<file path="config.mk">
export PLATFORM = ihp-sg13g2
export DESIGN_NAME = seq_restoring_divider_flat
export DESIGN_NICKNAME = d
export VERILOG_FILES = /design/src/rtl/seq_restoring_divider_pkg.sv /design/src/rtl/seq_restoring_divider_if.sv /design/src/rtl/seq_restoring_divider_div_step.sv /design/src/rtl/seq_restoring_divider.sv /design/src/flat_wrapper.sv
export SDC_FILE = /design/constraint.sdc
export NUM_CORES = 1
export LEC_CHECK = 0
export ABC_AREA = 1
export ABC_CLOCK_PERIOD_IN_PS = 3600
export BUFFER_PORTS_ARGS = -buffer_cell sg13g2_buf_2
export CAP_MARGIN = 0
export CORE_AREA = 18 18 119 122
export DETAILED_ROUTE_END_ITERATION = 10
export DIE_AREA = 0 0 137 140
export PLACE_DENSITY = 0.65
export SLEW_MARGIN = 20
export SYNTH_ARGS = -nofsm -noshare
export SYNTH_HDL_FRONTEND = slang
export SYNTH_HIERARCHICAL = 1
export SYNTH_SLANG_ARGS = --single-unit
</file>
<file path="constraint.sdc">
create_clock -name clk -period 3.6 [get_ports clk]
set_input_delay 0.54 -clock clk [delete_from_list [all_inputs] [get_ports clk]]
set_output_delay 0.54 -clock clk [all_outputs]
set_load 0.01 [all_outputs]
</file>
<file path="src/rtl/seq_restoring_divider_pkg.sv">
`default_nettype none
// +--------------------------------------------------------------------+
// | seq_restoring_divider_pkg: state encoding and defaults shared with |
// | the multiplier control.                       Revision: 1.0        |
// +--------------------------------------------------------------------+
package seq_restoring_divider_pkg;

    localparam logic [1:0] ST_IDLE = 2'd0;
    localparam logic [1:0] ST_RUN  = 2'd1;
    localparam logic [1:0] ST_DONE = 2'd2;

    localparam int DIV_WIDTH_DEFAULT = 8;

    typedef enum logic [1:0] {
        S_IDLE = ST_IDLE,
        S_RUN  = ST_RUN,
        S_DONE = ST_DONE
    } div_state_e;

endpackage
`default_nettype wire

</file>
<file path="src/rtl/seq_restoring_divider_if.sv">
`default_nettype none
// +--------------------------------------------------------------------+
// | seq_restoring_divider_if: operand/result handshake bundle.         |
// |                                               Revision: 1.0        |
// +--------------------------------------------------------------------+
interface seq_restoring_divider_if
    import seq_restoring_divider_pkg::*;
#(
    parameter int WIDTH = DIV_WIDTH_DEFAULT
) ();

    logic             in_valid;
    logic             in_ready;
    logic [WIDTH-1:0] dividend;
    logic [WIDTH-1:0] divisor;
    logic             out_valid;
    logic             out_ready;
    logic [WIDTH-1:0] quotient;
    logic [WIDTH-1:0] remainder;
    logic             div_by_zero;
    logic             busy;

    modport master (
        output in_valid, dividend, divisor, out_ready,
        input  in_ready, out_valid, quotient, remainder, div_by_zero, busy
    );

    modport slave (
        input  in_valid, dividend, divisor, out_ready,
        output in_ready, out_valid, quotient, remainder, div_by_zero, busy
    );

endinterface
`default_nettype wire

</file>
<file path="src/rtl/seq_restoring_divider_div_step.sv">
`default_nettype none
// +--------------------------------------------------------------------+
// | div_step: one restoring-division step using a WIDTH+1 bit ripple   |
// | subtractor.                                   Revision: 1.0        |
// +--------------------------------------------------------------------+
module div_step
    import seq_restoring_divider_pkg::*;
#(
    parameter int WIDTH = DIV_WIDTH_DEFAULT
) (
    input  wire logic [WIDTH-1:0] rem,
    input  wire logic             q_msb,
    input  wire logic [WIDTH-1:0] divisor,
    output logic      [WIDTH-1:0] rem_next,
    output logic                  q_bit
);

    logic [WIDTH:0]   w_t;
    logic [WIDTH-1:0] w_diff;
    logic [WIDTH:0]   w_borrow;
    logic             w_borrow_out;

    assign w_t         = {rem, q_msb};
    assign w_borrow[0] = 1'b0;

    for (genvar i = 0; i < WIDTH; i++) begin : g_bit
        assign w_diff[i]       = w_t[i] ^ divisor[i] ^ w_borrow[i];
        assign w_borrow[i+1]   = (~w_t[i] & divisor[i]) | (~(w_t[i] ^ divisor[i]) & w_borrow[i]);
    end

    // Top bit subtracts an implicit zero divisor bit; only its borrow matters.
    assign w_borrow_out = ~w_t[WIDTH] & w_borrow[WIDTH];

    assign q_bit    = ~w_borrow_out;
    assign rem_next = w_borrow_out ? w_t[WIDTH-1:0] : w_diff;

endmodule
`default_nettype wire

</file>
<file path="src/rtl/seq_restoring_divider.sv">
`default_nettype none
// +--------------------------------------------------------------------+
// | seq_restoring_divider: multi-cycle unsigned restoring divider,     |
// | one quotient bit per clock.                   Revision: 1.0        |
// +--------------------------------------------------------------------+
module seq_restoring_divider
    import seq_restoring_divider_pkg::*;
#(
    parameter int WIDTH = DIV_WIDTH_DEFAULT
) (
    input wire logic               clk,
    input wire logic               rst_n,
    seq_restoring_divider_if.slave bus
);

    localparam int             CW         = $clog2(WIDTH);
    localparam logic [CW-1:0]  C_CNT_INIT = CW'(WIDTH - 1);

    div_state_e       r_state;
    div_state_e       w_state_next;
    logic [WIDTH-1:0] r_rem;
    logic [WIDTH-1:0] r_q;
    logic [WIDTH-1:0] r_div;
    logic [CW-1:0]    r_cnt;
    logic             r_dbz_pend;
    logic [WIDTH-1:0] r_quotient;
    logic [WIDTH-1:0] r_remainder;
    logic             r_dbz;
    logic [WIDTH-1:0] w_rem_next;
    logic             w_q_bit;
    logic             w_in_fire;
    logic             w_div_zero;

    assign w_in_fire  = (r_state == S_IDLE) && bus.in_valid;
    assign w_div_zero = (bus.divisor == '0);

    div_step #(.WIDTH(WIDTH)) u_div_step (
        .rem      (r_rem),
        .q_msb    (r_q[WIDTH-1]),
        .divisor  (r_div),
        .rem_next (w_rem_next),
        .q_bit    (w_q_bit)
    );

    always_ff @(posedge clk or negedge rst_n) begin
        if (!rst_n) begin
            r_state <= S_IDLE;
        end else begin
            r_state <= w_state_next;
        end
    end

    always_comb begin
        w_state_next = r_state;
        unique case (r_state)
            S_IDLE:  if (bus.in_valid)  w_state_next = S_RUN;
            S_RUN:   if (r_cnt == '0)   w_state_next = S_DONE;
            S_DONE:  if (bus.out_ready) w_state_next = S_IDLE;
            default: w_state_next = S_IDLE;
        endcase
    end

    // A zero divisor spends a single RUN cycle so its result appears one cycle after the handshake.
    always_ff @(posedge clk or negedge rst_n) begin
        if (!rst_n) begin
            r_rem       <= '0;
            r_q         <= '0;
            r_div       <= '0;
            r_cnt       <= '0;
            r_dbz_pend  <= 1'b0;
            r_quotient  <= '0;
            r_remainder <= '0;
            r_dbz       <= 1'b0;
        end else if (w_in_fire) begin
            r_rem      <= '0;
            r_q        <= bus.dividend;
            r_div      <= bus.divisor;
            r_dbz_pend <= w_div_zero;
            r_cnt      <= w_div_zero ? '0 : C_CNT_INIT;
        end else if (r_state == S_RUN) begin
            r_rem <= w_rem_next;
            r_q   <= {r_q[WIDTH-2:0], w_q_bit};
            if (r_cnt != '0) begin
                r_cnt <= r_cnt - CW'(1);
            end else if (r_dbz_pend) begin
                r_quotient  <= '1;
                r_remainder <= r_q;
                r_dbz       <= 1'b1;
            end else begin
                r_quotient  <= {r_q[WIDTH-2:0], w_q_bit};
                r_remainder <= w_rem_next;
                r_dbz       <= 1'b0;
            end
        end
    end

    assign bus.in_ready    = (r_state == S_IDLE);
    assign bus.out_valid   = (r_state == S_DONE);
    assign bus.busy        = (r_state != S_IDLE);
    assign bus.quotient    = r_quotient;
    assign bus.remainder   = r_remainder;
    assign bus.div_by_zero = r_dbz;

endmodule
`default_nettype wire

</file>
<file path="src/flat_wrapper.sv">
// flat-port wrapper written by rule: the top's interface ports become plain ports
module seq_restoring_divider_flat import seq_restoring_divider_pkg::*;
#(
    parameter int WIDTH = DIV_WIDTH_DEFAULT
)
  (clk, rst_n, bus_in_valid, bus_dividend, bus_divisor, bus_out_ready, bus_in_ready, bus_out_valid, bus_quotient, bus_remainder, bus_div_by_zero, bus_busy);
  seq_restoring_divider_if #(.WIDTH(WIDTH)) bus_i ();
  input wire logic clk;
  input wire logic rst_n;
  input wire logic [$bits(bus_i.in_valid)-1:0] bus_in_valid;
  input wire logic [$bits(bus_i.dividend)-1:0] bus_dividend;
  input wire logic [$bits(bus_i.divisor)-1:0] bus_divisor;
  input wire logic [$bits(bus_i.out_ready)-1:0] bus_out_ready;
  output wire logic [$bits(bus_i.in_ready)-1:0] bus_in_ready;
  output wire logic [$bits(bus_i.out_valid)-1:0] bus_out_valid;
  output wire logic [$bits(bus_i.quotient)-1:0] bus_quotient;
  output wire logic [$bits(bus_i.remainder)-1:0] bus_remainder;
  output wire logic [$bits(bus_i.div_by_zero)-1:0] bus_div_by_zero;
  output wire logic [$bits(bus_i.busy)-1:0] bus_busy;
  assign bus_i.in_valid = bus_in_valid;
  assign bus_i.dividend = bus_dividend;
  assign bus_i.divisor = bus_divisor;
  assign bus_i.out_ready = bus_out_ready;
  assign bus_in_ready = bus_i.in_ready;
  assign bus_out_valid = bus_i.out_valid;
  assign bus_quotient = bus_i.quotient;
  assign bus_remainder = bus_i.remainder;
  assign bus_div_by_zero = bus_i.div_by_zero;
  assign bus_busy = bus_i.busy;
  seq_restoring_divider #(.WIDTH(WIDTH)) u_core (.clk(clk), .rst_n(rst_n), .bus(bus_i));
endmodule
</file>
After elaboration in Yosys (flattened, before gate mapping)
Index checks and enable logic that the tools add are counted.
Widths: inputs -> output; s select.
{"block": "totals", "ff_bits": 47, "latchBits": 0, "ramBits": 0, "rom_bits": 0, "in_bits": 20, "output_inout_bits": 20, "word_cells": 99, "memories": 0}
{"block": "classes", "add_sub_neg": 1, "n_mul": 0, "div_mod_pow": 0, "magnitude_cmp": 0, "n_eq_ne": 5, "shift": 0, "mux": 16, "n_bitwise": 57, "reduce_logical": 11}
{"cell": "$mux 8", "count": 7}
{"cell": "$not 1->1", "count": 19}
{"cell": "$and 1x1->1", "count": 16}
{"cell": "$xor 1x1->1", "count": 15}
{"cell": "$mux 3", "count": 4}
{"cell": "$logic_not 8->1", "count": 1}
{"cell": "$or 1x1->1", "count": 7}
{"cell": "$mux 2", "count": 3}
{"cell": "$pmux 2 s3", "count": 1}
{"cell": "$reduce_and 3->1", "count": 2}
{"cell": "$reduce_bool 2->1", "count": 3}
{"cell": "$ne 2x2->1 const B", "count": 2}
{"cell": "$logic_not 3->1", "count": 1}
{"cell": "$reduce_bool 3->1", "count": 1}
{"cell": "$sub 3x1->3 const B", "count": 1}
{"cell": "$eq 2x1->1 const B", "count": 1}
{"cell": "$eq 2x2->1 const B", "count": 1}
{"cell": "$logic_not 2->1", "count": 1}
{"cell": "$ne 2x1->1 const B", "count": 1}
{"cell": "$reduce_and 2->1", "count": 1}
{"cell": "$logic_and 1x1->1", "count": 1}
{"cell": "$mux 1", "count": 1}

Longest topological paths before layout
Gate-level depths: netlist of the first run.
{"block": "logic_depth", "word_depth": 20, "mapped_depth": 22, "ltp_nobuf": 22}

Modules after synthesis
The synthesis of the first run kept the hierarchy.
{"mod": "seq_restoring_divider", "n_inst": 1, "cells_per_inst": 213, "area_per_inst_um2": 3780.6, "seq_area_each_um2": 2302.5}
{"mod": "div_step", "n_inst": 1, "cells_per_inst": 65, "area_per_inst_um2": 638.7, "seq_area_each_um2": 0.0}

Least setup slack after synthesis of the first run
Ideal clock, no wire load.
{"block": "synth_path", "kind": "reg2reg", "start": "reg u_core.r_q[7]", "end": "reg u_core.r_remainder[4] (netlist: u_core/bus.remainder[4])", "setup_ns": 0.127, "arrival_time_ns": 1.462, "required_ns": 3.473, "setup_slack_ns": 2.011, "path_stages_with_launch": 22, "n_path_buf": 1, "period_less_slack_ns": 1.589, "path_cell_list": "dfrbpq_1 > inv_4 > nand2_2 > o21ai_1 > nand2_1 > nand2_2 > nand2_2 > nand2_2 > nand2_2 > nand2_2 > nand2_2 > nand2_2 > nand2_2 > nand2_2 > nand2_2 > nand2_2 > nand2_2 > buf_8 > o21ai_1 > nor2_1 > a21o_1 > o21ai_1"}
{"block": "synth_via", "elab_chain_len": 19, "word_cells_on_any_way": 20, "cone_classes": "2 x mux; 18 x bitwise"}
{"element": "start, declared", "line": "seq_restoring_divider.sv:22", "source": "logic [WIDTH-1:0] r_q;"}
{"element": "start signal, assigned", "line": "seq_restoring_divider.sv:76", "source": "r_q <= bus.dividend;"}
{"element": "start signal, assigned", "line": "seq_restoring_divider.sv:82", "source": "r_q <= {r_q[WIDTH-2:0], w_q_bit};"}
{"element": "$not 1->1 (*)", "line": "seq_restoring_divider_div_step.sv:28", "source": "assign w_borrow[i+1] = (~w_t[i] & divisor[i]) | (~(w_t[i] ^ divisor[i]) & w_borrow[i]);"}
{"element": "$and 1x1->1 (*) (2 in a row)", "line": "seq_restoring_divider_div_step.sv:28"}
{"element": "$or 1x1->1 (*)", "line": "seq_restoring_divider_div_step.sv:28"}
{"element": "$and 1x1->1 (*)", "line": "seq_restoring_divider_div_step.sv:28"}
{"element": "$or 1x1->1 (*)", "line": "seq_restoring_divider_div_step.sv:28"}
{"element": "$and 1x1->1 (*)", "line": "seq_restoring_divider_div_step.sv:28"}
{"element": "$or 1x1->1 (*)", "line": "seq_restoring_divider_div_step.sv:28"}
{"element": "$and 1x1->1", "line": "seq_restoring_divider_div_step.sv:28"}
{"element": "[... 3 more ...]"}
{"element": "$and 1x1->1", "line": "seq_restoring_divider_div_step.sv:28"}
{"element": "$or 1x1->1", "line": "seq_restoring_divider_div_step.sv:28"}
{"element": "$and 1x1->1", "line": "seq_restoring_divider_div_step.sv:28"}
{"element": "$or 1x1->1", "line": "seq_restoring_divider_div_step.sv:28"}
{"element": "$and 1x1->1", "line": "seq_restoring_divider_div_step.sv:32", "source": "assign w_borrow_out = ~w_t[WIDTH] & w_borrow[WIDTH];"}
{"element": "$mux 8 (*)", "line": "seq_restoring_divider_div_step.sv:35", "source": "assign rem_next = w_borrow_out ? w_t[WIDTH-1:0] : w_diff;"}
{"element": "net u_core.w_rem_next[4]", "line": "seq_restoring_divider.sv:29", "source": "logic [WIDTH-1:0] w_rem_next;"}
{"element": "$mux 8 (*)", "line": "seq_restoring_divider.sv:85", "source": "end else if (r_dbz_pend) begin"}
{"element": "end signal, assigned", "line": "seq_restoring_divider.sv:87", "source": "r_remainder <= r_q;"}
{"element": "end signal, assigned", "line": "seq_restoring_divider.sv:91", "source": "r_remainder <= w_rem_next;"}
{"element": "end, declared", "line": "seq_restoring_divider.sv:27", "source": "logic [WIDTH-1:0] r_remainder;"}
Mark *: on every way through the listed nets, which the timed path passes. The rest lies on a longest branch.
A chain may end at the register's enable or synchronous reset.

Final worst setup path of the first run
{"block": "layout_path", "start": "reg u_core.r_q[7]", "end": "reg u_core.r_remainder[1] (netlist: u_core/bus.remainder[1])"}
{"block": "layout_via", "elab_chain_len": 19, "word_cells_on_any_way": 20, "cone_classes": "2 x mux; 18 x bitwise"}
{"element": "$not 1->1 (*)", "line": "seq_restoring_divider_div_step.sv:28"}
{"element": "$and 1x1->1 (*)", "line": "seq_restoring_divider_div_step.sv:28"}
{"element": "$and 1x1->1", "line": "seq_restoring_divider_div_step.sv:28"}
{"element": "$or 1x1->1", "line": "seq_restoring_divider_div_step.sv:28"}
{"element": "$and 1x1->1", "line": "seq_restoring_divider_div_step.sv:28"}
{"element": "$or 1x1->1", "line": "seq_restoring_divider_div_step.sv:28"}
{"element": "$and 1x1->1", "line": "seq_restoring_divider_div_step.sv:28"}
{"element": "$or 1x1->1", "line": "seq_restoring_divider_div_step.sv:28"}
{"element": "[... 4 more ...]"}
{"element": "$and 1x1->1", "line": "seq_restoring_divider_div_step.sv:28"}
{"element": "$or 1x1->1", "line": "seq_restoring_divider_div_step.sv:28"}
{"element": "$and 1x1->1", "line": "seq_restoring_divider_div_step.sv:28"}
{"element": "$or 1x1->1", "line": "seq_restoring_divider_div_step.sv:28"}
{"element": "$and 1x1->1", "line": "seq_restoring_divider_div_step.sv:32"}
{"element": "$mux 8 (*)", "line": "seq_restoring_divider_div_step.sv:35"}
{"element": "net u_core.w_rem_next[1]", "line": "seq_restoring_divider.sv:29"}
{"element": "$mux 8 (*)", "line": "seq_restoring_divider.sv:85"}
Marked as above.

==> summary.txt, run 1 <==
Initial Util - 43.2%
Reg2reg start - u_core/r_q[7]
# resized after CTS - 0
Maximum number of pins on one net before global-route repair - 9
Die X-Extent - 137 microns
Total track usage - 5.71%
# rows - 27
DRT Wirelength - 7530 microns
Area Growth Syn to Fin - 12.1%
Worst R2R End - u_core/bus.remainder[1]
Distinct cells, synth - 22
Clock root buffer master - buf_4
Final hold viol count - 0
Reg2reg setup slack - 1.77 ns
Max-Cap Viols - 0
Crit. End Element - register
Crit path time final - 1.83 ns
Syn_area_per_cell - 15.9 sq um
Syn nets - 298
Slowest-stage cell, CP - dfrbpq_1
Sequential area share after synthesis - 52.1%
Max Clock Skew - 0.00597 ns
CORE AREA - 0.0102 sq mm
Critical Path Start Type - register
IO Count - 40
Min-delay src - u_core/bus.div_by_zero
Post-synth top area share - 52.1%
Global route hottest layer - Metal2
GR Util Metal4 - 0%
Crit path DAT - 1.93 ns
# Taps - 0
WP data required - 3.70 ns
#FFs+latches synth - 47
Nets@finish - 362
Number of global-route vias before repair - 1985
Drt pass-1 iters - 4
Status - completed
Share of layout cells above drive strength 1 - 22.3%
Critical path cell sequence - inv_4 -> nand2_2 -> o21ai_1 -> nand2_1 -> nand2_2 -> nand2_2 -> nand2_2 -> nand2_2 -> nand2_2 -> nand2_2 -> nand2_2 -> nand2_2 -> nand2_2 -> nand2_2 -> nand2_2 -> nand2_2 -> buf_1 -> o21ai_1 -> nor2_1 -> a21o_1 -> o21ai_1
Worst hold endpoint - u_core/bus.div_by_zero
Fin Setup TNS - 0 ns
Max-fanout violation count - 0
GR Overflow Total - 0
Clock transition at path regs - 0.04 ns
Worst hold path stage count - 2
Final setup viols - 0
Crit Path Category - reg -> reg
Die Area - 0.0192 sq mm
Metal3 GRT Util - 8.79%
Cell mode on critical path - nand2_2
Clk sinks - 47
Skew-Pair Late Insertion Delay - 0.24 ns
ANT nets after route - 0
Top cell type by total area after synthesis - dfrbpq_1
Hold Crit Class - reg -> reg
Final period utilization - 50.7%
Post-DP HPWL - 5990 microns
H-tree depth - 3
Max incr delay on CP - 0.23 ns
Drt wl/cell - 22.1 microns
DR vias/cell - 5.69
Cts hold-fix bufs - 0
Clk buf depth - 2
Initial antenna violation count - 0
First-pass GRT wire length - 12200 microns
Synthesized netlist cell count - 278
Port buffer count - 39
Slew at the pin closest to its max-slew limit - 0.208 ns
Routability Congestion - 0.488
Via count - 1940
Die Y - 140 microns
Starting DRC count in detailed routing - 102
Syn. warnings - 5
Critical Path Fanout Max - 8
Slew Limit Fails - 0
Fmax - 548 MHz
RSZ-0062 raised after global routing - no
R2R depth - 21
Rel. slew slack - 91.7%
CTS tree - built
Global Route Metal2 Usage - 14.9%
Synth area leaders - dfrbpq_1 52%, nand2_1 7.7%, o21ai_1 7.4%, inv_1 5.2%, nand2_2 4.2%
Setup bufs post-CTS - 0
# diodes - 0
Total CTS buffers - 9
Residual DRC - 0
Synthesized area - 0.00442 sq mm
[cell usage in the layout (no fill, tap or decap), drive strengths merged]
cell type	n
mux2	8
inv	49
xor2	3
nand3	1
dfrbpq	47
nor3	2
nand2	64
a21oi	2
nand2b	1
a22oi	17
buf	70
nor2b	1
o21ai	36
xnor2	12
nor2	23
a21o	5
[kinds of logic (layout without fill, tap and decap cells)]
family                 Yosys count  in the layout  synth area share (%)
AO/OA/AOI/OAI                   60             60                  13.4
XOR/XNOR                        15             15                  4.93
flip-flops                      47             47                  52.1
AND/OR/NAND/NOR                 92             92                  17.3
buffers and inverters           56            119                  8.99
multiplexers                     8              8                  3.28
[sequential cells by signal (all words and copies together) (netlist names)]
name	cells
u_core/bus.div_by_zero	1
u_core/r_state	2
u_core/r_div	8
u_core/bus.remainder	8
u_core/r_q	8
u_core/r_rem	8
u_core/r_dbz_pend	1
u_core/bus.quotient	8
u_core/r_cnt	3
[Yosys cell counts]
| library cell | instances |
|---|---|
| buf_8 | 3 |
| nor2_2 | 3 |
| o21ai_1 | 36 |
| nand2b_1 | 1 |
| inv_1 | 42 |
| nor3_2 | 2 |
| inv_4 | 3 |
| mux2_1 | 8 |
| inv_2 | 3 |
| nor2_1 | 20 |
| a22oi_1 | 17 |
| dfrbpq_1 | 47 |
| nand2_1 | 47 |
| buf_2 | 4 |
| xor2_1 | 3 |
| a21oi_1 | 2 |
| xnor2_1 | 12 |
| nor2b_1 | 1 |
| nand3_1 | 1 |
| a21o_1 | 5 |
| nand2_2 | 17 |
| buf_1 | 1 |
[worst max path at each step]
stage                              from                       to  slack (ns)  cells past startpoint
after floorplan           u_core/r_q[7]  u_core/bus.remainder[4]        2.01                     21
after global placement    u_core/r_q[7]  u_core/bus.remainder[1]        1.83                     21
after detailed placement  u_core/r_q[7]  u_core/bus.remainder[1]        1.79                     21
after CTS                 u_core/r_q[7]  u_core/bus.remainder[1]        1.77                     21
after global routing      u_core/r_q[7]  u_core/bus.remainder[1]        1.63                     21
final                     u_core/r_q[7]  u_core/bus.remainder[1]        1.77                     21
[layer usage]
layer	vias to the layer above	routed length (microns)
Metal1	1052	-
Metal3	25	3220
Metal4	0	183
Metal5	-	0
Metal2	863	4120
[area by class of cell]
class | instances | area (sq um)
Clock buffer | 9 | 131
Sequential cell | 47 | 2300
Multi-Input combinational cell | 175 | 1720
Clock inverter | 1 | 5.44
Inverter | 48 | 283
Timing Repair Buffer | 61 | 513
Fill cell | 619 | 5280
[worst max-delay path, delay by kind of cell (launching register included)]
| family | cells | cell delay [ns] |
|---|---|---|
| buffers and inverters | 2 | 0.18 |
| AO/OA/AOI/OAI | 4 | 0.49 |
| AND/OR/NAND/NOR | 15 | 0.81 |
| flip-flops | 1 | 0.23 |
[through the flow]
step	setup slack, ns	instances	area (sq um)	util, %	hold slack (ns)
6_report	1.77	341	4960	48.4	0.291
5_1_grt	1.63	341	4960	48.4	0.314
4_1_cts	1.77	341	4960	48.4	0.294
3_5_place_dp	1.79	331	4820	47.1	0.282
3_3_place_gp	1.83	331	4820	47.1	0.280
2_1_floorplan	2.01	278	4420	-	0.268
Power of run 1 is not shown: default switching activity piles up to over one toggle a cycle in this logic, so the estimate is an artifact.
==> run 2, diff against run 1 <==
Settings changed: ABC_CLOCK_PERIOD_IN_PS 3600 to 1800.
Clock period 3.6 ns to 1.8 ns, I/O delays scaled along.
==> run 2 against run 1 <==
Die area unchanged. Sequential share of layout area fell by 1.2 points. Routed wire length grew 7.1%. First-iteration DRC count decreased by 18%. Fmax is 6.7% higher. Setup slack lost 1.7 ns.
==> summary.txt, run 2 (synthesis gave the netlist of run 1 again) <==
Status - completed
R2R depth - 21
Max-Cap Viols - 0
Worst hold endpoint - u_core/r_div[7]
GR Overflow Total - 0
Die Area - 0.0192 sq mm
WP data required - 1.90 ns
DR vias/cell - 5.60
Die X-Extent - 137 microns
Critical path cell sequence - inv_4 -> nand2_2 -> o21ai_1 -> nand2_1 -> nand2_2 -> nand2_2 -> nand2_2 -> nand2_2 -> nand2_2 -> nand2_2 -> nand2_2 -> nand2_2 -> nand2_2 -> nand2_2 -> nand2_2 -> nand2_2 -> buf_8 -> o21ai_1 -> nor2_1 -> a21o_1 -> o21ai_1
H-tree depth - 3
Slew at the pin closest to its max-slew limit - 0.229 ns
Die Y - 140 microns
CORE AREA - 0.0102 sq mm
Maximum number of pins on one net before global-route repair - 9
Max incr delay on CP - 0.21 ns
Crit path buffers/inverters - 2
Commonest cells after routing, fill and taps aside - 46 x nand2_1, 46 x dfrbpq_1, 43 x inv_1
Drt wl/cell - 22.8 microns
Final core utilization - 49.7%
WHS - 0.212 ns
Total track usage - 5.93%
ANT nets after route - 0
IO Count - 40
RSZ-0062 raised after global routing - yes
# Taps - 0
Slowest-stage cell, CP - dfrbpq_2
CTS tree - built
Clk buf depth - 2
Crit path DAT - 1.81 ns
Critical Path Start Type - register
Clk sinks - 47
Crit. End Element - register
Routability Congestion - 0.490
Dpl ws - 0.0575 ns
Family with the most delay on the worst path - simple AND/OR/NAND/NOR gates
Cts hold-fix bufs - 0
Slew Limit Fails - 0
Max-fanout violation count - 0
Via count - 1982
Share of layout cells above drive strength 1 - 23.2%
Worst R2R End - u_core/bus.remainder[1]
Area Growth Syn to Fin - 15.2%
Nets@finish - 375
Drt pass-1 iters - 4
# rows - 27
Number of global-route vias before repair - 2056
Clock transition at path regs - 0.05 ns
Worst hold path stage count - 3
Final setup viols - 0
Post-DP HPWL - 6350 microns
Skew-Pair Late Insertion Delay - 0.23 ns
# diodes - 0
Final hold viol count - 0
Total CTS buffers - 9
Dpl cells - 335
Rel. slew slack - 90.9%
Min-delay src - bus_divisor[7]
First-pass GRT wire length - 12700 microns
DRT Wirelength - 8060 microns
Final period utilization - 95.1%
Post-route setup slack - 0.0885 ns
Critical Path Fanout Max - 6
Residual DRC - 0
Fmax - 584 MHz
Starting DRC count in detailed routing - 84
Port buffer count - 39
Crit path time final - 1.71 ns
Hold Crit Class - in -> reg
Initial Util - 43.2%
Reg2reg setup slack - 0.09 ns
Cell mode on critical path - nand2_2
Reg2reg start - u_core/r_q[7]
Clock root buffer master - buf_4
Crit Path Category - reg -> reg
Fin cells - 354
Max Clock Skew - 0.00828 ns
Initial antenna violation count - 0
run 2: metrics by stage:
stage	TNS, ns	cell area, sq um
after floorplan	0	4420
after global placement	0	4860
after detailed placement	0	4860
after CTS	0	4990
after global routing	-0.145	5090
final	0	5090
run 2: metal layers:
layer / wire, microns / global-route usage [%] / vias up
Metal5: 0 / 0 / -
Metal4: 100 / 0 / 0
Metal1: - / - / 1075
Metal2: 4490 / 15.0 / 879
Metal3: 3470 / 9.46 / 28
run 2: worst min-delay path, stage by stage:
cell and delay (ns):
buf_2 0.06, inv_1 0.03, o21ai_1 0.05
run 2: worst max-delay path by stage:
stage                    startpoint                 endpoint  slack (ns)  cells after the start
detailed placement    u_core/r_q[7]  u_core/bus.remainder[5]        0.06                     21
floorplan             u_core/r_q[7]  u_core/bus.remainder[4]        0.21                     21
CTS                   u_core/r_q[7]  u_core/bus.remainder[5]        0.04                     21
global placement      u_core/r_q[7]  u_core/bus.remainder[5]        0.12                     21
global route        u_core/r_rem[0]  u_core/bus.remainder[1]       -0.04                     21
finish                u_core/r_q[7]  u_core/bus.remainder[1]        0.09                     21
run 2: area by class of cell:
type,count,area (sq um)
Multi-Input combinational cell,175,1730
Timing Repair Buffer,74,642
Fill cell,628,5150
Clock buffer,9,131
Clock inverter,1,5.44
Inverter,48,283
Sequential cell,47,2300
run 2: repair_timing:
action,in CTS,in global routing
endpoints found under the hold margin,0,0
setup buffers,0,9
setup endpoints to repair,0,12
gates resized for setup,0,6
Power of run 2 is left out for the same reason.
==> run 3, diff against run 2 <==
Settings changed: RECOVER_POWER set to 25.
==> run 3 against run 2 <==
Hold slack gained 0.00065 ns. Routed wire length is essentially flat. Fmax shrank 0.12%. Die area is the same. Sequential share of layout area is essentially flat. Final area is essentially flat. Setup slack lost 0.0020 ns.
==> summary.txt, run 3 (synthesis gave the netlist of run 1 again) <==
# diodes - 0
# rows - 27
Status - completed
Slew at the pin closest to its max-slew limit - 0.243 ns
Drt wl/cell - 22.8 microns
Port buffer count - 39
WHS - 0.213 ns
Final hold viol count - 0
Final period utilization - 95.2%
Critical Path Fanout Max - 6
Die Area - 0.0192 sq mm
First-pass GRT wire length - 12700 microns
Clk buf depth - 2
Crit path DAT - 1.82 ns
Slew Limit Fails - 0
WP data required - 1.90 ns
Final core utilization - 49.7%
Skew-Pair Late Insertion Delay - 0.23 ns
IO Count - 40
Crit Path Category - reg -> reg
ANT nets after route - 0
Family with the most delay on the worst path - simple AND/OR/NAND/NOR gates
Total CTS buffers - 9
Total track usage - 5.93%
Number of global-route vias before repair - 2056
Critical path cell sequence - inv_4 -> nand2_2 -> o21ai_1 -> nand2_1 -> nand2_2 -> nand2_2 -> nand2_2 -> nand2_2 -> nand2_2 -> nand2_2 -> nand2_2 -> nand2_2 -> nand2_2 -> nand2_2 -> nand2_2 -> nand2_2 -> buf_8 -> o21ai_1 -> nor2_1 -> a21o_1 -> o21ai_1
Share of layout cells above drive strength 1 - 22.6%
Residual DRC - 0
Crit path time final - 1.71 ns
Via count - 1984
Final setup viols - 0
CTS tree - built
DR vias/cell - 5.60
Max-fanout violation count - 0
Maximum number of pins on one net before global-route repair - 9
Critical Path Start Type - register
Drt pass-1 iters - 4
Clock transition at path regs - 0.05 ns
Fmax - 584 MHz
Routability Congestion - 0.490
Cell mode on critical path - nand2_2
Area Growth Syn to Fin - 15.1%
Hold Crit Class - in -> reg
Post-DP HPWL - 6350 microns
GR Overflow Total - 0
H-tree depth - 3
Die Y - 140 microns
CORE AREA - 0.0102 sq mm
DRT Wirelength - 8070 microns
Crit. End Element - register
Initial antenna violation count - 0
Initial Util - 43.2%
# Taps - 0
Nets@finish - 375
Clock root buffer master - buf_4
Max-Cap Viols - 0
Max Clock Skew - 0.00726 ns
Max incr delay on CP - 0.21 ns
Slowest-stage cell, CP - dfrbpq_2
Die X-Extent - 137 microns
RSZ-0062 raised after global routing - yes
Rel. slew slack - 90.3%
Starting DRC count in detailed routing - 83
Crit path buffers/inverters - 2
Clk sinks - 47
Commonest cells after routing, fill and taps aside - 46 x nand2_1, 46 x dfrbpq_1, 43 x inv_1
## run 3: cell count changes in the layout (fill, tap and decap cells not counted)
cell | previous run | this run
buf_2 | 40 | 38
buf_1 | 32 | 34
## run 3: tightest hold or removal path, delay by kind of cell
kind,cells,cell delay (ns)
compound gates,1,0.05
buf+inv,2,0.09
## run 3: what timing repair did
action | 4_1_cts | 5_1_grt
hold buffers | 0 | 0
resized for setup | 0 | 6
setup buffers | 0 | 9
endpoints found under the setup margin | 0 | 12
## run 3: final cells by class
type                       count  area (sq um)
sequential                    47          2300
inverter                      48           283
timing repair buffer          74           639
multi-input combinational    175          1730
fill                         629          5150
clock buffer                   9           131
clock inverter                 1          5.44
## run 3: per-stage QoR
stage	cells	cell area [sq um]	TNS, ns	setup slack [ns]
after global placement	335	4860	0	0.117
final	354	5090	0	0.0865
after CTS	345	4990	0	0.0445
after detailed placement	335	4860	0	0.0575
after floorplan	278	4420	0	0.211
after global routing	354	5090	-0.145	-0.0364
## run 3: layer usage
metal | up-vias | routed length [microns] | track usage (%)
Metal5 | - | 0 | 0
Metal4 | 0 | 91 | 0
Metal3 | 21 | 3460 | 9.46
Metal2 | 887 | 4520 | 15.0
Metal1 | 1076 | - | -
## run 3: final timing paths
check,to,from,slack [ns],cells past startpoint
min,u_core/r_div[7],bus_divisor[7],0.21,3
max in group asynchronous,u_core/r_q[5],rst_n,0.84,3
min in group asynchronous,u_core/r_rem[0],rst_n,0.37,1
min reg2reg,u_core/bus.remainder[2],u_core/bus.remainder[2],0.29,2
max,u_core/bus.remainder[1],u_core/r_q[7],0.09,21
max reg2reg,u_core/bus.remainder[1],u_core/r_q[7],0.09,21
Power of run 3 is left out for the same reason.
